### config.mk
export PLATFORM = ihp-sg13g2
export DESIGN_NAME = ram_port_arbiter
export DESIGN_NICKNAME = d
export VERILOG_FILES = /design/src/rtl/ram_port_arbiter.sv
export SDC_FILE = /design/constraint.sdc
export NUM_CORES = 1
export LEC_CHECK = 0
export BUFFER_PORTS_ARGS = -buffer_cell sg13g2_buf_2
export CORE_ASPECT_RATIO = 0.75
export CORE_UTILIZATION = 26
export DETAILED_ROUTE_END_ITERATION = 16
export PLACE_DENSITY = 0.86
export RECOVER_POWER = 25
export SLEW_MARGIN = 25
export SYNTH_ARGS = -nofsm -noshare
export SYNTH_HDL_FRONTEND = slang
export SYNTH_SLANG_ARGS = --single-unit
export TNS_END_PERCENT = 30
### constraint.sdc
create_clock -name clk_i -period 1.3 [get_ports clk_i]
set_input_delay 0.13 -clock clk_i [delete_from_list [all_inputs] [get_ports clk_i]]
set_output_delay 0.13 -clock clk_i [all_outputs]
set_load 0.005 [all_outputs]
### src/rtl/ram_port_arbiter.sv
// ram_port_arbiter: shares one RAM port between instruction and data masters; RAM_ARB_ROUND_ROBIN_EN selects round-robin over fixed data priority
module ram_port_arbiter #(
  parameter int DATA_WIDTH     = 32,
  parameter int MEM_SIZE_WORDS = 4096
) (
  input  logic                  clk_i,
  input  logic                  rstn_i,
  input  logic                  iram_stb_i,
  input  logic [DATA_WIDTH-1:0] iram_addr_i,
  output logic [DATA_WIDTH-1:0] iram_rdata_o,
  output logic                  iram_ack_o,
  output logic                  iram_err_o,
  input  logic                  dram_stb_i,
  input  logic [3:0]            dram_we_i,
  input  logic [DATA_WIDTH-1:0] dram_addr_i,
  input  logic [DATA_WIDTH-1:0] dram_wdata_i,
  output logic [DATA_WIDTH-1:0] dram_rdata_o,
  output logic                  dram_ack_o,
  output logic                  dram_err_o,
  output logic                  ram_stb_o,
  output logic [3:0]            ram_we_o,
  output logic [DATA_WIDTH-1:0] ram_addr_o,
  output logic [DATA_WIDTH-1:0] ram_wdata_o,
  input  logic [DATA_WIDTH-1:0] ram_rdata_i,
  input  logic                  ram_ack_i,
  input  logic                  ram_err_i
);
  typedef enum logic [1:0] {IDLE, WAIT_I, WAIT_D} state_t;
  localparam logic [DATA_WIDTH:0] LIMIT = (DATA_WIDTH+1)'(MEM_SIZE_WORDS * 4);
  state_t state_q, state_d;
  logic lerr_q, lerr_d;
  logic i_ack, d_ack, done, i_elig, d_elig, pick_d, gnt, in_range;
  logic [DATA_WIDTH-1:0] addr_sel;
  always_comb begin
    i_ack        = state_q == WAIT_I && (lerr_q || ram_ack_i);
    d_ack        = state_q == WAIT_D && (lerr_q || ram_ack_i);
    done         = state_q == IDLE || i_ack || d_ack;
    i_elig       = iram_stb_i && !i_ack;
    d_elig       = dram_stb_i && !d_ack;
    gnt          = rstn_i && done && (i_elig || d_elig);
    addr_sel     = pick_d ? dram_addr_i : iram_addr_i;
    in_range     = {1'b0, addr_sel} < LIMIT;
    ram_stb_o    = gnt && in_range;
    ram_we_o     = (ram_stb_o && pick_d) ? dram_we_i : 4'b0;
    ram_addr_o   = addr_sel;
    ram_wdata_o  = dram_wdata_i;
    iram_ack_o   = i_ack;
    dram_ack_o   = d_ack;
    iram_err_o   = i_ack && (lerr_q || ram_err_i);
    dram_err_o   = d_ack && (lerr_q || ram_err_i);
    iram_rdata_o = ram_rdata_i;
    dram_rdata_o = ram_rdata_i;
    state_d      = gnt ? (pick_d ? WAIT_D : WAIT_I) : (done ? IDLE : state_q);
    lerr_d       = done ? (gnt && !in_range) : lerr_q;
  end
  always_ff @(posedge clk_i or negedge rstn_i)
    if (!rstn_i) begin
      state_q <= IDLE;
      lerr_q  <= 1'b0;
    end else begin
      state_q <= state_d;
      lerr_q  <= lerr_d;
    end
`ifdef RAM_ARB_ROUND_ROBIN_EN
  // last_q = 1 means the data port held the most recent grant
  logic last_q, last_d;
  always_comb begin
    pick_d = (i_elig && d_elig) ? !last_q : d_elig;
    last_d = gnt ? pick_d : last_q;
  end
  always_ff @(posedge clk_i or negedge rstn_i)
    if (!rstn_i) last_q <= 1'b1;
    else         last_q <= last_d;
`else
  always_comb pick_d = d_elig;
`endif
endmodule

### ihp-sg13g2_excerpts/config.mk
# Excerpt of ihp-sg13g2/config.mk
# The design's config.mk overrides what is set with ?=.
export DONT_USE_CELLS += \
sg13g2_lgcp_1 \
sg13g2_sighold \
sg13g2_slgcp_1 \
sg13g2_dfrbp_2
export IO_PLACER_V ?= Metal2
export IO_PLACER_H ?= Metal3
export CORE_MARGIN ?= 17.5
export PLACE_DENSITY ?= 0.65
export MIN_ROUTING_LAYER    ?= Metal2
export MAX_ROUTING_LAYER    ?= Metal5
### ihp-sg13g2_excerpts/tech.lef
# Excerpt of ihp-sg13g2/lef/sg13g2_tech.lef
LAYER Metal2
  TYPE ROUTING ;
  DIRECTION VERTICAL ;
  PITCH 0.48 ;
  WIDTH 0.20 ;
END Metal2
LAYER Metal3
  TYPE ROUTING ;
  DIRECTION HORIZONTAL ;
  PITCH 0.42 ;
  WIDTH 0.20 ;
END Metal3
LAYER Metal4
  TYPE ROUTING ;
  DIRECTION VERTICAL ;
  PITCH 0.48 ;
  WIDTH 0.20 ;
END Metal4
LAYER Metal5
  TYPE ROUTING ;
  DIRECTION HORIZONTAL ;
  PITCH 0.42 ;
  WIDTH 0.20 ;
END Metal5
# Excerpt of ihp-sg13g2/lef/sg13g2_stdcell.lef
SITE CoreSite
  CLASS CORE ;
  SIZE 0.48 BY 3.78 ;
END CoreSite
### ihp-sg13g2_excerpts/setRC.tcl
# Excerpt of ihp-sg13g2/setRC.tcl
# kohm/um and pF/um, for estimates until the routed wires are extracted.
set_layer_rc -layer Metal2 -resistance 2.53519E-03 -capacitance 1.69121E-04
set_layer_rc -layer Metal3 -resistance 1.54329E-03 -capacitance 1.82832E-04
set_layer_rc -layer Metal4 -resistance 6.31424E-04 -capacitance 1.66454E-04
set_layer_rc -layer Metal5 -resistance 6.84051E-04 -capacitance 8.57431E-05
set_wire_rc -signal -resistance 2.07259E-03 -capacitance 1.73072E-04
set_wire_rc -clock -resistance 2.48603E-03 -capacitance 1.44812E-04
### ihp-sg13g2_excerpts/cells.lib
/* An excerpt, not the whole library; the values are those that the flow read. Cells: for some kinds
   of gate, the type with the most instances after synthesis of the first run. Some cells of the
   worst setup path after layout of the first run are included. Delay tables are given for some arcs
   of that path. Everything else is left out. */
/* ihp-sg13g2/lib/sg13g2_stdcell_typ_1p20V_25C.lib */
library (sg13g2_stdcell_typ_1p20V_25C) {
  delay_model : table_lookup;
  capacitive_load_unit (1,pf);
  leakage_power_unit : "1pW";
  time_unit : "1ns";
  voltage_unit : "1V";
  nom_temperature : 25;
  nom_voltage : 1.2;
  operating_conditions (sg13g2_stdcell_typ_1p20V_25C) {
    process : 1;
    temperature : 25;
    voltage : 1.2;
  }
  lu_table_template (TIMING_DELAY_7x7ds1) {
    variable_1 : input_net_transition;
    variable_2 : total_output_net_capacitance;
  }
  cell (sg13g2_a21oi_2) {
    area : 14.5152;
    pin (Y) {
      direction : "output";
      function : "!((A1*A2)+B1)";
      max_capacitance : 0.6;
      timing () {
        related_pin : "A1";
        timing_sense : negative_unate;
        timing_type : combinational;
        cell_rise (TIMING_DELAY_7x7ds1) {
          index_1 ("0.0186, 0.0966, 0.174, 0.3294, 0.6408, 1.263, 2.5074");
          index_2 ("0.001, 0.0468, 0.078, 0.1296, 0.216, 0.36, 0.6");
          values ( \
            "0.0426892, 0.17852, 0.269002, 0.418546, 0.668609, 1.08553, 1.78121", \
            "0.0672979, 0.210893, 0.301835, 0.45173, 0.702437, 1.11971, 1.81559", \
            "0.0802396, 0.238021, 0.330107, 0.480263, 0.7311, 1.14825, 1.84389", \
            "0.0951889, 0.285704, 0.384, 0.537452, 0.789222, 1.20678, 1.90207", \
            "0.110399, 0.361723, 0.476112, 0.64425, 0.905577, 1.32634, 2.02224", \
            "0.124845, 0.46811, 0.612654, 0.813549, 1.10723, 1.55231, 2.25791", \
            "0.1438, 0.608124, 0.804323, 1.06648, 1.4228, 1.93615, 2.69882" \
          );
        }
      }
    }
    pin (A1) {
      direction : "input";
      capacitance : 0.00581304;
    }
    pin (A2) {
      direction : "input";
      capacitance : 0.00608028;
    }
    pin (B1) {
      direction : "input";
      capacitance : 0.00564011;
    }
  }
  cell (sg13g2_buf_1) {
    area : 7.2576;
    cell_leakage_power : 110.317;
    pin (X) {
      direction : "output";
      function : "A";
      max_capacitance : 0.3;
    }
    pin (A) {
      direction : "input";
      capacitance : 0.00226339;
    }
  }
  cell (sg13g2_dfrbpq_1) {
    area : 48.9888;
    pin (Q) {
      direction : "output";
      function : "IQ";
      max_capacitance : 0.3;
      timing () {
        related_pin : "CLK";
        timing_sense : non_unate;
        timing_type : rising_edge;
        cell_fall (TIMING_DELAY_7x7ds1) {
          index_1 ("0.0186, 0.0966, 0.174, 0.3294, 0.6408, 1.263, 2.5074");
          index_2 ("0.001, 0.0234, 0.039, 0.0648, 0.108, 0.18, 0.3");
          values ( \
            "0.154285, 0.209118, 0.243731, 0.300859, 0.396453, 0.555453, 0.820278", \
            "0.191894, 0.246853, 0.281603, 0.338701, 0.434144, 0.593605, 0.857955", \
            "0.217177, 0.272107, 0.306819, 0.363899, 0.459339, 0.618299, 0.883161", \
            "0.253708, 0.308658, 0.343414, 0.400468, 0.495945, 0.654813, 0.919667", \
            "0.304544, 0.359502, 0.394272, 0.451322, 0.546755, 0.705678, 0.97054", \
            "0.373717, 0.428682, 0.463415, 0.520528, 0.615938, 0.774976, 1.03977", \
            "0.460282, 0.51517, 0.549932, 0.607023, 0.702482, 0.861511, 1.12629" \
          );
        }
      }
    }
    pin (CLK) {
      direction : "input";
      capacitance : 0.00276968;
    }
    pin (D) {
      direction : "input";
      capacitance : 0.00141962;
    }
    pin (RESET_B) {
      direction : "input";
      capacitance : 0.00508666;
    }
    ff (IQ,IQN) {
      clear : "RESET_B'";
      clocked_on : "CLK";
      next_state : "D";
    }
  }
  cell (sg13g2_mux2_1) {
    area : 18.144;
    cell_leakage_power : 246.339;
    pin (X) {
      direction : "output";
      function : "(!S*A0)+(S*A1)";
      max_capacitance : 0.3;
    }
    pin (A0) {
      direction : "input";
      capacitance : 0.00278055;
    }
    pin (A1) {
      direction : "input";
      capacitance : 0.00288461;
    }
    pin (S) {
      direction : "input";
      capacitance : 0.00505031;
    }
  }
  cell (sg13g2_nor4_1) {
    area : 10.8864;
    cell_leakage_power : 99.7618;
    pin (Y) {
      direction : "output";
      function : "!(A+B+C+D)";
      max_capacitance : 0.3;
    }
    pin (A) {
      direction : "input";
      capacitance : 0.00298675;
    }
    pin (B) {
      direction : "input";
      capacitance : 0.003003;
    }
    pin (C) {
      direction : "input";
      capacitance : 0.00297233;
    }
    pin (D) {
      direction : "input";
      capacitance : 0.00283259;
    }
  }
  cell (sg13g2_o21ai_1) {
    area : 9.072;
    pin (Y) {
      direction : "output";
      function : "!((A1+A2)*B1)";
      max_capacitance : 0.3;
      timing () {
        related_pin : "A2";
        timing_sense : negative_unate;
        timing_type : combinational;
        cell_rise (TIMING_DELAY_7x7ds1) {
          index_1 ("0.0186, 0.0966, 0.174, 0.3294, 0.6408, 1.263, 2.5074");
          index_2 ("0.001, 0.0234, 0.039, 0.0648, 0.108, 0.18, 0.3");
          values ( \
            "0.0584838, 0.216364, 0.323736, 0.501108, 0.797254, 1.29094, 2.11355", \
            "0.0878974, 0.251992, 0.359716, 0.537206, 0.834034, 1.32767, 2.1505", \
            "0.108542, 0.286795, 0.394957, 0.572486, 0.869307, 1.3633, 2.186", \
            "0.138326, 0.351492, 0.466028, 0.646014, 0.942668, 1.43697, 2.25916", \
            "0.182284, 0.454787, 0.590403, 0.787454, 1.09313, 1.58775, 2.4096", \
            "0.246029, 0.602823, 0.773941, 1.01491, 1.36082, 1.8818, 2.7062", \
            "0.341258, 0.812032, 1.03885, 1.34698, 1.78162, 2.39048, 3.28783" \
          );
        }
      }
    }
    pin (A1) {
      direction : "input";
      capacitance : 0.00337155;
    }
    pin (A2) {
      direction : "input";
      capacitance : 0.0033406;
    }
    pin (B1) {
      direction : "input";
      capacitance : 0.00320963;
    }
  }
}
== The excerpt's cells in the synthesized netlist of the first run ==
{| class="wikitable"
|+ Cells by type
! library cell !! count !! area (um^2)
|-
| buf_1 || 96 || 696.7
|-
| mux2_1 || 32 || 580.6
|-
| nor4_1 || 8 || 87.1
|-
| o21ai_1 || 5 || 45.4
|-
| dfrbpq_1 || 3 || 147.0
|-
| a21oi_2 || 1 || 14.5
|-
| other types (16) || 38 || 337.4
|-
| all cells || 183 || 1908.7
|}

== Slew, load and delay along the final worst setup path of the first run ==
With extracted wires. A load is pins plus wire; the timer also models wire resistance, so a delay can differ from the table's value at that load.

* Kind: reg-to-output
* Clock arrival at the launching flip-flop: 0.1508 ns

{| class="wikitable"
|+ Arc by arc
! library cell !! arc !! transitions !! input wire delay (ns) !! input transition (ns) !! fanout !! load capacitance (pF) !! cell delay (ns) !! output arrival (ns)
|-
| dfrbpq_1 || CLK -> Q || rise -> fall || 0.0000 || 0.0253 || 2 || 0.0065 || 0.1709 || 0.3218
|-
| nand2b_2 || A_N -> Y || fall -> fall || 0.0001 || 0.0292 || 2 || 0.0108 || 0.1117 || 0.4335
|-
| o21ai_1 || A2 -> Y || fall -> rise || 0.0002 || 0.0484 || 2 || 0.0089 || 0.1259 || 0.5596
|-
| buf_2 || A -> X || rise -> rise || 0.0001 || 0.1212 || 3 || 0.0112 || 0.1171 || 0.6769
|-
| nand4_1 || A -> Y || rise -> fall || 0.0002 || 0.0376 || 2 || 0.0107 || 0.1416 || 0.8186
|-
| a21oi_2 || A1 -> Y || fall -> rise || 0.0001 || 0.1526 || 4 || 0.0134 || 0.1183 || 0.9370
|-
| and2_1 || B -> X || rise -> rise || 0.0000 || 0.1024 || 1 || 0.0047 || 0.1150 || 1.0521
|-
| buf_2 || A -> X || rise -> rise || 0.0000 || 0.0339 || 1 || 0.0104 || 0.0778 || 1.1300
|}

* Data arrival time: 1.1301 ns
* Required time: 1.1700 ns
* Path slack: 0.0399 ns

==> flow_summary.json, run 1 <==
{
  "drive_gt1_share_pct": 60.3,
  "finalSetupViolCount": 0,
  "drv_cap": 0,
  "drv_slew": 0,
  "die-area_sq_um": 14600,
  "drtIter0Drc": 41,
  "layout.nets": 353,
  "routed.top_layer": "Metal4",
  "drv_fanout": 0,
  "critPathLaunchType": "register",
  "synth_seq_area_share_pct": 7.70,
  "root_buffer": "buf_4",
  "wl_metal3_mm": 3.46,
  "r2r_cells": 7,
  "arrival_ns": 1.13,
  "numPortBuffers": 114,
  "worstSetupEndpointType": "primary output",
  "syn2layout_area_growth_pct": 25.1,
  "ios": 275,
  "core-area_sq_um": 7070,
  "grt_max_degree": 9,
  "synth_top_cell_by_area": "buf_1",
  "rsz0062_at_grt": "yes",
  "grt-ovfl-total": 0,
  "start_util_pct": 27.0,
  "status": "complete, no violations",
  "grt_pass1_wl_mm": 9.37,
  "fin_worst_skew_ns": 0.000658,
  "finalCritPeriodShare_pct": 96.9,
  "wl_metal4_um": 15,
  "cts_inserted_buffers": 3,
  "vias_per_cell": 5.42,
  "syn-num-nets": 321,
  "dp_hpwl_mm": 6.02,
  "cts_tree": "done",
  "design_area_sq_um": 2390,
  "antenna_found_initial": 0,
  "rows": 19,
  "drt_first_pass_iters": 4,
  "yosysMostFrequentCell": "buf_1",
  "max_freq_mhz": 794,
  "ir_worst_vdd_v": 0.00657,
  "diodes": 0,
  "synth.yosys.warnings": 1,
  "synth_commonest_cells": "buf_1 (96), mux2_1 (32), nor4_1 (8), nor2_1 (6), o21ai_1 (5)",
  "nWellTaps": 0,
  "ys_types": 22,
  "cts_sinks": 3,
  "drc": 0,
  "wl_metal2_mm": 3.22,
  "synth.area.top_cells": "buf_1 (37%), mux2_1 (30%), dfrbpq_1 (7.7%)",
  "netlist_instances": 183,
  "critPathMaxFanout": 4,
  "fin_tns_setup_ns": 0,
  "r2r_end": "lerr_q",
  "relSlewSlack_pct": 92.4,
  "h-tree-depth": 1,
  "post_cts_hold_buffer_count": 0,
  "wire_per_inst_um": 31.3,
  "powerDensity_nw_per_um2": 396,
  "period_minus_slack_ns": 1.26,
  "dpl_cell_area_sq_um": 2280,
  "ys_ff_latch": 3,
  "clk_pin_slew_ns": 0.03,
  "fillCellCount": 505,
  "netlist_area_sq_um": 1910,
  "worst_pin_slew_ns": 0.190,
  "r2r_start": "state_q[0]",
  "ant_nets": 0,
  "postSynthAreaPerCell_sq_um": 10.4,
  "fp.dieW_um": 134,
  "via_count": 1159,
  "critical_path_required_ns": 1.17,
  "synth_flop_cell": "dfrbpq_1",
  "hold_viol_final": 0,
  "p_leak_nw": 302,
  "rrSetupSlack_ns": 0.31,
  "grt_use_total_pct": 5.72,
  "grt_pass1_vias": 1282,
  "crit_type": "register to primary output",
  "clock_latency_ns": 0.15,
  "gp_congestion": 0.588,
  "min_path_type": "input port to asynchronous set/reset pin",
  "fp.dieH_um": 109,
  "yosys.area.top_type_share_pct": 36.5,
  "routed_wl_mm": 6.70,
  "cts_buffer_depth": 2
}
-- layout by cell type, fill, tap and decap left out, types with 3 or more instances in the layout --
cell     instances
nor2_1           6
buf_2          118
and2_1           4
mux2_1          32
buf_1            6
buf_4            6
nand3_1          3
nand2_1          4
nor4_1           8
inv_1            4
o21ai_1          5
-- cell families (layout without fill, tap and decap cells) --
logic type	Yosys count	in the layout	synth area share, %
flip-flops	3	3	7.70
AND/OR/NAND/NOR	36	36	17.9
AO/OA/AOI/OAI	9	9	4.75
multiplexers	32	32	30.4
buffers and inverters	103	134	39.3
-- per-stage QoR --
step                      utilization (%)  power, mW  instances  setup WS [ns]  hold slack (ns)
after global placement               32.2      0.781        205         0.0954            0.260
after floorplan                         -      0.578        183          0.316            0.227
final                                33.8      0.946        214         0.0399            0.193
after detailed placement             32.2      0.796        205         0.0979            0.260
after global routing                 33.8       1.02        214        -0.0497            0.193
after CTS                            33.6      0.945        213       -0.00656            0.187
-- timing repair --
item	in CTS	in global routing
setup buffers	4	1
resized for setup	3	3
pin swaps	5	6
endpoints found under the setup margin	28	31
-- per-layer routing --
metal | GRT usage [%] | up-vias
Metal1 | - | 583
Metal2 | 12.1 | 566
Metal3 | 10.8 | 10
Metal4 | 0.0947 | 0
Metal5 | 0 | -
-- power breakdown --
| group | switching, mW | internal (mW) | total [mW] |
|---|---|---|---|
| logic | 0.260 | 0.374 | 0.635 |
| clock network | 0.0297 | 0.0859 | 0.116 |
| registers | 0.0165 | 0.179 | 0.195 |
| total | 0.306 | 0.639 | 0.946 |
-- cell type report --
type / count / area [sq um] / share of cell area, %
clock buffer: 3 / 43.5 / 1.82
timing repair buffer: 127 / 1160 / 48.5
inverter: 3 / 16.3 / 0.684
sequential: 3 / 149 / 6.23
multi-input combinational: 77 / 1020 / 42.6
clock inverter: 1 / 5.44 / 0.228
-- sequential cells by signal, indices dropped and copies added, names as in the netlist --
signal	cells
state_q	2
lerr_q	1
-- worst max-delay path by stage --
stage                               start            end  depth (start not counted)
after global placement    iram_addr_i[31]    ram_we_o[3]                          7
after floorplan                state_q[0]    ram_we_o[0]                          6
after global routing           state_q[0]    ram_we_o[3]                          7
after CTS                      state_q[0]    ram_we_o[3]                          7
after detailed placement       state_q[0]  ram_addr_o[2]                          6
final                          state_q[0]    ram_we_o[3]                          7
-- worst max-delay path, stage by stage, from the launching register on --
cell	delay (ns)
dfrbpq_1	0.17
nand2b_2	0.11
o21ai_1	0.13
buf_2	0.12
nand4_1	0.14
a21oi_2	0.12
and2_1	0.11
buf_2	0.08
No activity file was read; power rests on OpenSTA's default activity.
==> inputs of run 2 (changes only) <==
- ABC_AREA: not set -> 1
- CORE_MARGIN: not set -> 22
- CORE_UTILIZATION: 26 -> 27
==> run 2 against run 1 <==
Net effect: the flow now finishes with violations (setup timing); flip-flop and latch count did not move; worst hold slack got worse by 0.018 ns; final area rose by 15%; clock-buffer cell count did not move; synthesized area rose by 6.9%; die area rose by 18%; via count rose by 18%; critical path depth rose by 6; largest power group unchanged; register-to-register slack got worse by 0.30 ns; combinational power rose by 7.7%; sequential power barely moved; cell count rose by 34%.
==> flow_summary.json, run 2 <==
{
  "status": "finished with violations",
  "violations": "setup timing",
  "drt_first_pass_iters": 4,
  "fin_worst_skew_ns": 0.000273,
  "syn2layout_area_growth_pct": 34.8,
  "hold_ws_ns": 0.175,
  "largest_reg_flops": 2,
  "cts_sinks": 3,
  "fp.dieH_um": 119,
  "reg_top3": "state_q x2, lerr_q x1",
  "grt_max_degree": 9,
  "drv_cap": 0,
  "critical_path_required_ns": 1.17,
  "synth_flop_cell": "dfrbpq_1",
  "critPathLaunchType": "register",
  "numPortBuffers": 114,
  "arrival_ns": 1.39,
  "wire_per_inst_um": 25.9,
  "cts_inserted_buffers": 3,
  "root_buffer": "buf_4",
  "rows": 19,
  "die-area_sq_um": 17200,
  "r2r_start": "lerr_q",
  "start_util_pct": 28.3,
  "final_cell_mix": "buf_2 (119), nand2_1 (33), buf_1 (32)",
  "ant_nets": 0,
  "clock_latency_ns": 0.15,
  "top_register": "state_q",
  "netlist_area_sq_um": 2040,
  "post_cts_hold_buffer_count": 0,
  "synth_seq_area_share_pct": 7.20,
  "drive_gt1_share_pct": 46.9,
  "fin_tns_setup_ns": -0.976,
  "drv_slew": 0,
  "netlist_instances": 228,
  "ios": 275,
  "crit_type": "register to primary output",
  "core-area_sq_um": 7200,
  "drtIter0Drc": 32,
  "antenna_found_initial": 0,
  "grt_pass1_vias": 1458,
  "powerDensity_nw_per_um2": 361,
  "cts_tree": "done",
  "diodes": 0,
  "nWellTaps": 0,
  "period_minus_slack_ns": 1.52,
  "drc": 0,
  "syn-num-nets": 366,
  "total_power_mw": 0.994,
  "via_count": 1370,
  "postSynthAreaPerCell_sq_um": 8.95,
  "grt-ovfl-total": 0,
  "mostFrequentLayoutCell": "buf_2",
  "hold_viol_final": 0,
  "ir_worst_vdd_v": 0.00224,
  "clk_pin_slew_ns": 0.03,
  "grt_use_total_pct": 5.75,
  "ys_ff_latch": 3,
  "worst_pin_slew_ns": 0.188,
  "synth.area.top_cells": "buf_1 (34%), mux2_1 (12%), nand2_1 (12%)",
  "rsz0062_at_grt": "yes",
  "finalSetupViolCount": 5,
  "layoutNonFillerInstCount": 286,
  "r2r_cells": 15,
  "worstSetupEndpointType": "primary output",
  "relSlewSlack_pct": 92.5,
  "fp.dieW_um": 144,
  "layout.nets": 425,
  "critPathMaxFanout": 8,
  "yosysMostFrequentCell": "buf_1",
  "h-tree-depth": 1,
  "p_leak_nw": 291,
  "dp_hpwl_mm": 6.76,
  "max_freq_mhz": 660,
  "vias_per_cell": 4.79,
  "r2r_end": "lerr_q",
  "worst_slack_ns": -0.215,
  "grt_pass1_wl_mm": 10.9,
  "finalCritPeriodShare_pct": 117,
  "routed_wl_mm": 7.40,
  "yosys.area.top_type_share_pct": 34.5,
  "drv_fanout": 0,
  "synth_top_cell_by_area": "buf_1",
  "min_path_type": "input port to asynchronous set/reset pin",
  "ys_types": 21,
  "synth.yosys.warnings": 1,
  "rrSetupSlack_ns": 0.01,
  "cts_buffer_depth": 2,
  "place_inst": 280,
  "cp-startpoint": "lerr_q",
  "synth_commonest_cells": "buf_1 (97), nand2_1 (33), inv_1 (21), mux2_1 (14), nor2_1 (12)",
  "gp_congestion": 0.626
}
[run 2: cell types whose count changed after synthesis, sizes merged, moves of 3 or more]
cell | before | now
nand2b | 2 | 5
nand3 | 3 | 9
nor2 | 7 | 14
inv | 3 | 22
nor4 | 8 | 0
mux2 | 32 | 14
nor2b | 2 | 5
nand3b | 0 | 3
and2 | 4 | 0
o21ai | 5 | 9
nand2 | 4 | 36
[run 2: kinds of logic after synthesis]
group	synth area share, %
DFF	7.20
AOI/OAI and AO/OA	6.58
and+or+nand+nor	29.6
buffers and inverters	44.2
muxes	12.4
[run 2: where the power goes]
part	internal, mW	switching (mW)	total [mW]
clock	0.0859	0.0313	0.117
combinational	0.376	0.308	0.684
sequential	0.180	0.0126	0.193
[run 2: per-layer routing]
layer,routed length (um),up-vias,GRT usage (%)
Metal5,0,-,0
Metal4,59,0,0.110
Metal3,3710,22,10.3
Metal2,3620,627,12.9
Metal1,-,721,-
[run 2: worst max path at each step]
stage | end | slack [ns] | depth (start not counted)
2_1_floorplan | ram_we_o[0] | 0.15 | 11
3_3_place_gp | ram_we_o[1] | -0.08 | 14
3_5_place_dp | ram_we_o[0] | -0.12 | 14
4_1_cts | ram_we_o[0] | -0.25 | 13
5_1_grt | ram_we_o[1] | -0.41 | 13
6_report | ram_we_o[0] | -0.22 | 13
[run 2: per-stage QoR]
stage               cell area [sq um]  setup WS, ns  utilization, %
finish                           2750        -0.215            38.2
detailed placement               2610        -0.124            36.3
global placement                 2610       -0.0845            36.3
floorplan                        2040         0.146               -
global route                     2750        -0.405            38.2
CTS                              2710        -0.249            37.6
[run 2: what timing repair did]
action / 4_1_cts / 5_1_grt
setup endpoints to repair: 14 / 18
setup buffers: 2 / 0
gates resized for setup: 6 / 6
[run 2: cell type report]
type                       instances  area, sq um
multi-input combinational        101          992
inverter                          22          122
fill                             508         4450
sequential                         3          147
clock buffer                       3         43.5
clock inverter                     1         5.44
timing repair buffer             156         1440
[run 2: critical path, stage by stage (launching register included)]
cell and delay [ns]:
dfrbpq_1 0.18, inv_2 0.04, nand2_2 0.04, nand2_2 0.04
nand2_2 0.12, buf_2 0.13, nand2_1 0.04, nand2_1 0.07
nor2_1 0.08, nand3_1 0.10, nor2b_2 0.07, nand3_1 0.14
nor2b_1 0.09, buf_2 0.10
==> inputs of run 3 (changes only) <==
==> constraint.sdc (replaced) <==
create_clock -name clk_i -period 1.3 [get_ports clk_i]
set_input_delay 0.26 -clock clk_i [delete_from_list [all_inputs] [get_ports clk_i]]
set_output_delay 0.26 -clock clk_i [all_outputs]
set_load 0.005 [all_outputs]
==> run 3 against run 2 <==
Net effect: the run still ends with setup timing unresolved; total power up 16%; combinational power increased by 23%; sequential power hardly changed; global-route usage about the same; routed wire length is 5.1% higher; clock skew is 0.0012 ns higher; critical path type unchanged; critical endpoint unchanged; largest cell class unchanged; largest power group unchanged; highest routed layer unchanged.
==> flow_summary.json, run 3 (synthesis results as in run 2) <==
{
  "place_inst": 287,
  "rrSetupSlack_ns": -0.33,
  "p_clk_share_pct": 10.2,
  "critPathSlowestCell": "dfrbpq_1",
  "cts_inserted_buffers": 3,
  "p_leak_nw": 277,
  "arrival_ns": 1.42,
  "fp.dieH_um": 119,
  "vias_per_cell": 4.68,
  "fin_tns_setup_ns": -3.26,
  "via_count": 1433,
  "drv_cap": 0,
  "drive_gt1_share_pct": 52.6,
  "switching_share_pct": 36.0,
  "seqPwrFrac_pct": 16.7,
  "hold_viol_final": 0,
  "root_buffer": "buf_4",
  "seq_area_sq_um": 147,
  "finalSetupViolCount": 17,
  "period_minus_slack_ns": 1.68,
  "cpMostUsedCell": "nand2_2",
  "reg_top3": "state_q x2, lerr_q x1",
  "r2r_start": "lerr_q",
  "cp_top_family": "simple AND/OR/NAND/NOR gates",
  "core-area_sq_um": 7200,
  "rsz0062_at_grt": "yes",
  "start_util_pct": 28.3,
  "fin_worst_skew_ns": 0.00150,
  "layout.nets": 445,
  "final_cell_mix": "buf_2 (116), buf_1 (45), nand2_1 (21)",
  "drt_first_pass_iters": 4,
  "critical_path_required_ns": 1.04,
  "internal_power_mw": 0.739,
  "die-area_sq_um": 17200,
  "top_register": "state_q",
  "total_power_mw": 1.15,
  "h-tree-depth": 1,
  "drtIter0Drc": 69,
  "cts_tree": "done",
  "finalCritPeriodShare_pct": 129,
  "drv_slew": 0,
  "fillCellCount": 489,
  "layoutNonFillerInstCount": 306,
  "syn2layout_area_growth_pct": 51.5,
  "grt_use_total_pct": 5.79,
  "relSlewSlack_pct": 94.1,
  "cts_buffer_depth": 2,
  "clk_pin_slew_ns": 0.03,
  "fp.dieW_um": 144,
  "p_sw_mw": 0.415,
  "worst_slack_ns": -0.378,
  "slowest_delay_ns": 0.18,
  "gp_congestion": 0.624,
  "numPortBuffers": 114,
  "grt_pass1_vias": 1508,
  "hold_ws_ns": 0.348,
  "crit_type": "register to primary output",
  "multi_input_area_sq_um": 1060,
  "min_path_type": "input port to asynchronous set/reset pin",
  "grt_max_degree": 9,
  "grt-ovfl-total": 0,
  "critPathLaunchType": "register",
  "rows": 19,
  "ir_worst_vdd_v": 0.00410,
  "max_freq_mhz": 596,
  "dp_hpwl_mm": 6.72,
  "powerDensity_nw_per_um2": 373,
  "nWellTaps": 0,
  "mostFrequentLayoutCell": "buf_2",
  "wire_per_inst_um": 25.4,
  "violations": "setup timing",
  "status": "finished with violations",
  "worstSetupEndpointType": "primary output",
  "clock_latency_ns": 0.15,
  "path_buf_inv": 4,
  "r2r_cells": 20,
  "drv_fanout": 0,
  "crit_chain": "inv_1 > nor2_2 > nand2_2 > nand2_2 > buf_2 > buf_8 > nand2b_1 > nand2_2 > nand2_1 > nor2_1 > nor2b_2 > nand3_1 > nor2b_1 > buf_2",
  "drc": 0,
  "ant_nets": 0,
  "critPathMaxFanout": 8,
  "r2r_end": "state_q[1]",
  "worst_pin_slew_ns": 0.148,
  "power_frac_comb_pct": 73.1,
  "antenna_found_initial": 0,
  "routed_wl_mm": 7.78,
  "cts_sinks": 3,
  "grt_pass1_wl_mm": 11.0,
  "diodes": 0,
  "ios": 275,
  "largest_reg_flops": 2
}
[run 3: changes by cell type in the layout (fill, tap and decap cells not counted), moves of 2 or more]
| cell | delta |
|---|---|
| buf_1 | +13 |
| nand2_1 | -12 |
| nand2_2 | +12 |
| buf_8 | +7 |
| nor2_1 | -5 |
| nor2_2 | +5 |
| buf_4 | +4 |
| buf_2 | -3 |
| inv_1 | -2 |
| inv_8 | +2 |
[run 3: how the worst max path moves through the flow]
stage             endpoint  slack, ns        from  depth (start not counted)
3_3_place_gp   ram_we_o[0]      -0.35   ram_ack_i                         14
5_1_grt        ram_we_o[0]      -0.53      lerr_q                         14
2_1_floorplan  ram_we_o[0]      -0.04   ram_ack_i                         12
6_report       ram_we_o[0]      -0.38  state_q[1]                         14
4_1_cts        ram_we_o[2]      -0.39      lerr_q                         13
3_5_place_dp   ram_we_o[2]      -0.39   ram_ack_i                         14
[run 3: layout make-up]
| cell class | count | share of cell area [%] |
|---|---|---|
| repair buffers | 176 | 54.6 |
| multi-input cells | 101 | 34.3 |
| flip-flops and latches | 3 | 4.75 |
| inverters | 22 | 4.75 |
| clock buffers | 3 | 1.41 |
| clock inverters | 1 | 0.176 |
[run 3: per-layer routing]
layer / up-vias / wire, um / global-route usage (%)
Metal1: 761 / - / -
Metal2: 639 / 3900 / 13.7
Metal3: 33 / 3650 / 9.69
Metal4: 0 / 220 / 0.386
Metal5: - / 0 / 0
[run 3: per-stage QoR]
step | utilization [%] | worst slack [ns] | instance area (sq um)
floorplan | - | -0.0361 | 2110
global placement | 37.9 | -0.348 | 2730
detailed placement | 37.9 | -0.391 | 2730
CTS | 40.8 | -0.388 | 2940
global route | 42.9 | -0.526 | 3090
finish | 42.9 | -0.378 | 3090
[run 3: power by group through the flow]
stage | sequential (mW) | clock [mW] | combinational [mW]
6_report | 0.193 | 0.118 | 0.844
5_1_grt | 0.194 | 0.124 | 0.923
4_1_cts | 0.192 | 0.120 | 0.752
3_5_place_dp | 0.193 | 0 | 0.690
3_3_place_gp | 0.193 | 0 | 0.667
2_1_floorplan | 0.199 | 0 | 0.385
[run 3: what timing repair did]
item / 4_1_cts / 5_1_grt
gates resized for setup: 14 / 16
setup buffers: 13 / 5
endpoints found under the setup margin: 24 / 35
hold buffers: 0 / 0
pin swaps: 4 / 3
[run 3: worst reg2reg max path: cells and delay by family (launching register included)]
family                 cells  stage delay, ns
AO/OA/AOI/OAI              2            0.13
buffers and inverters     13            0.81
flip-flops                 1            0.18
AND/OR/NAND/NOR            5            0.39
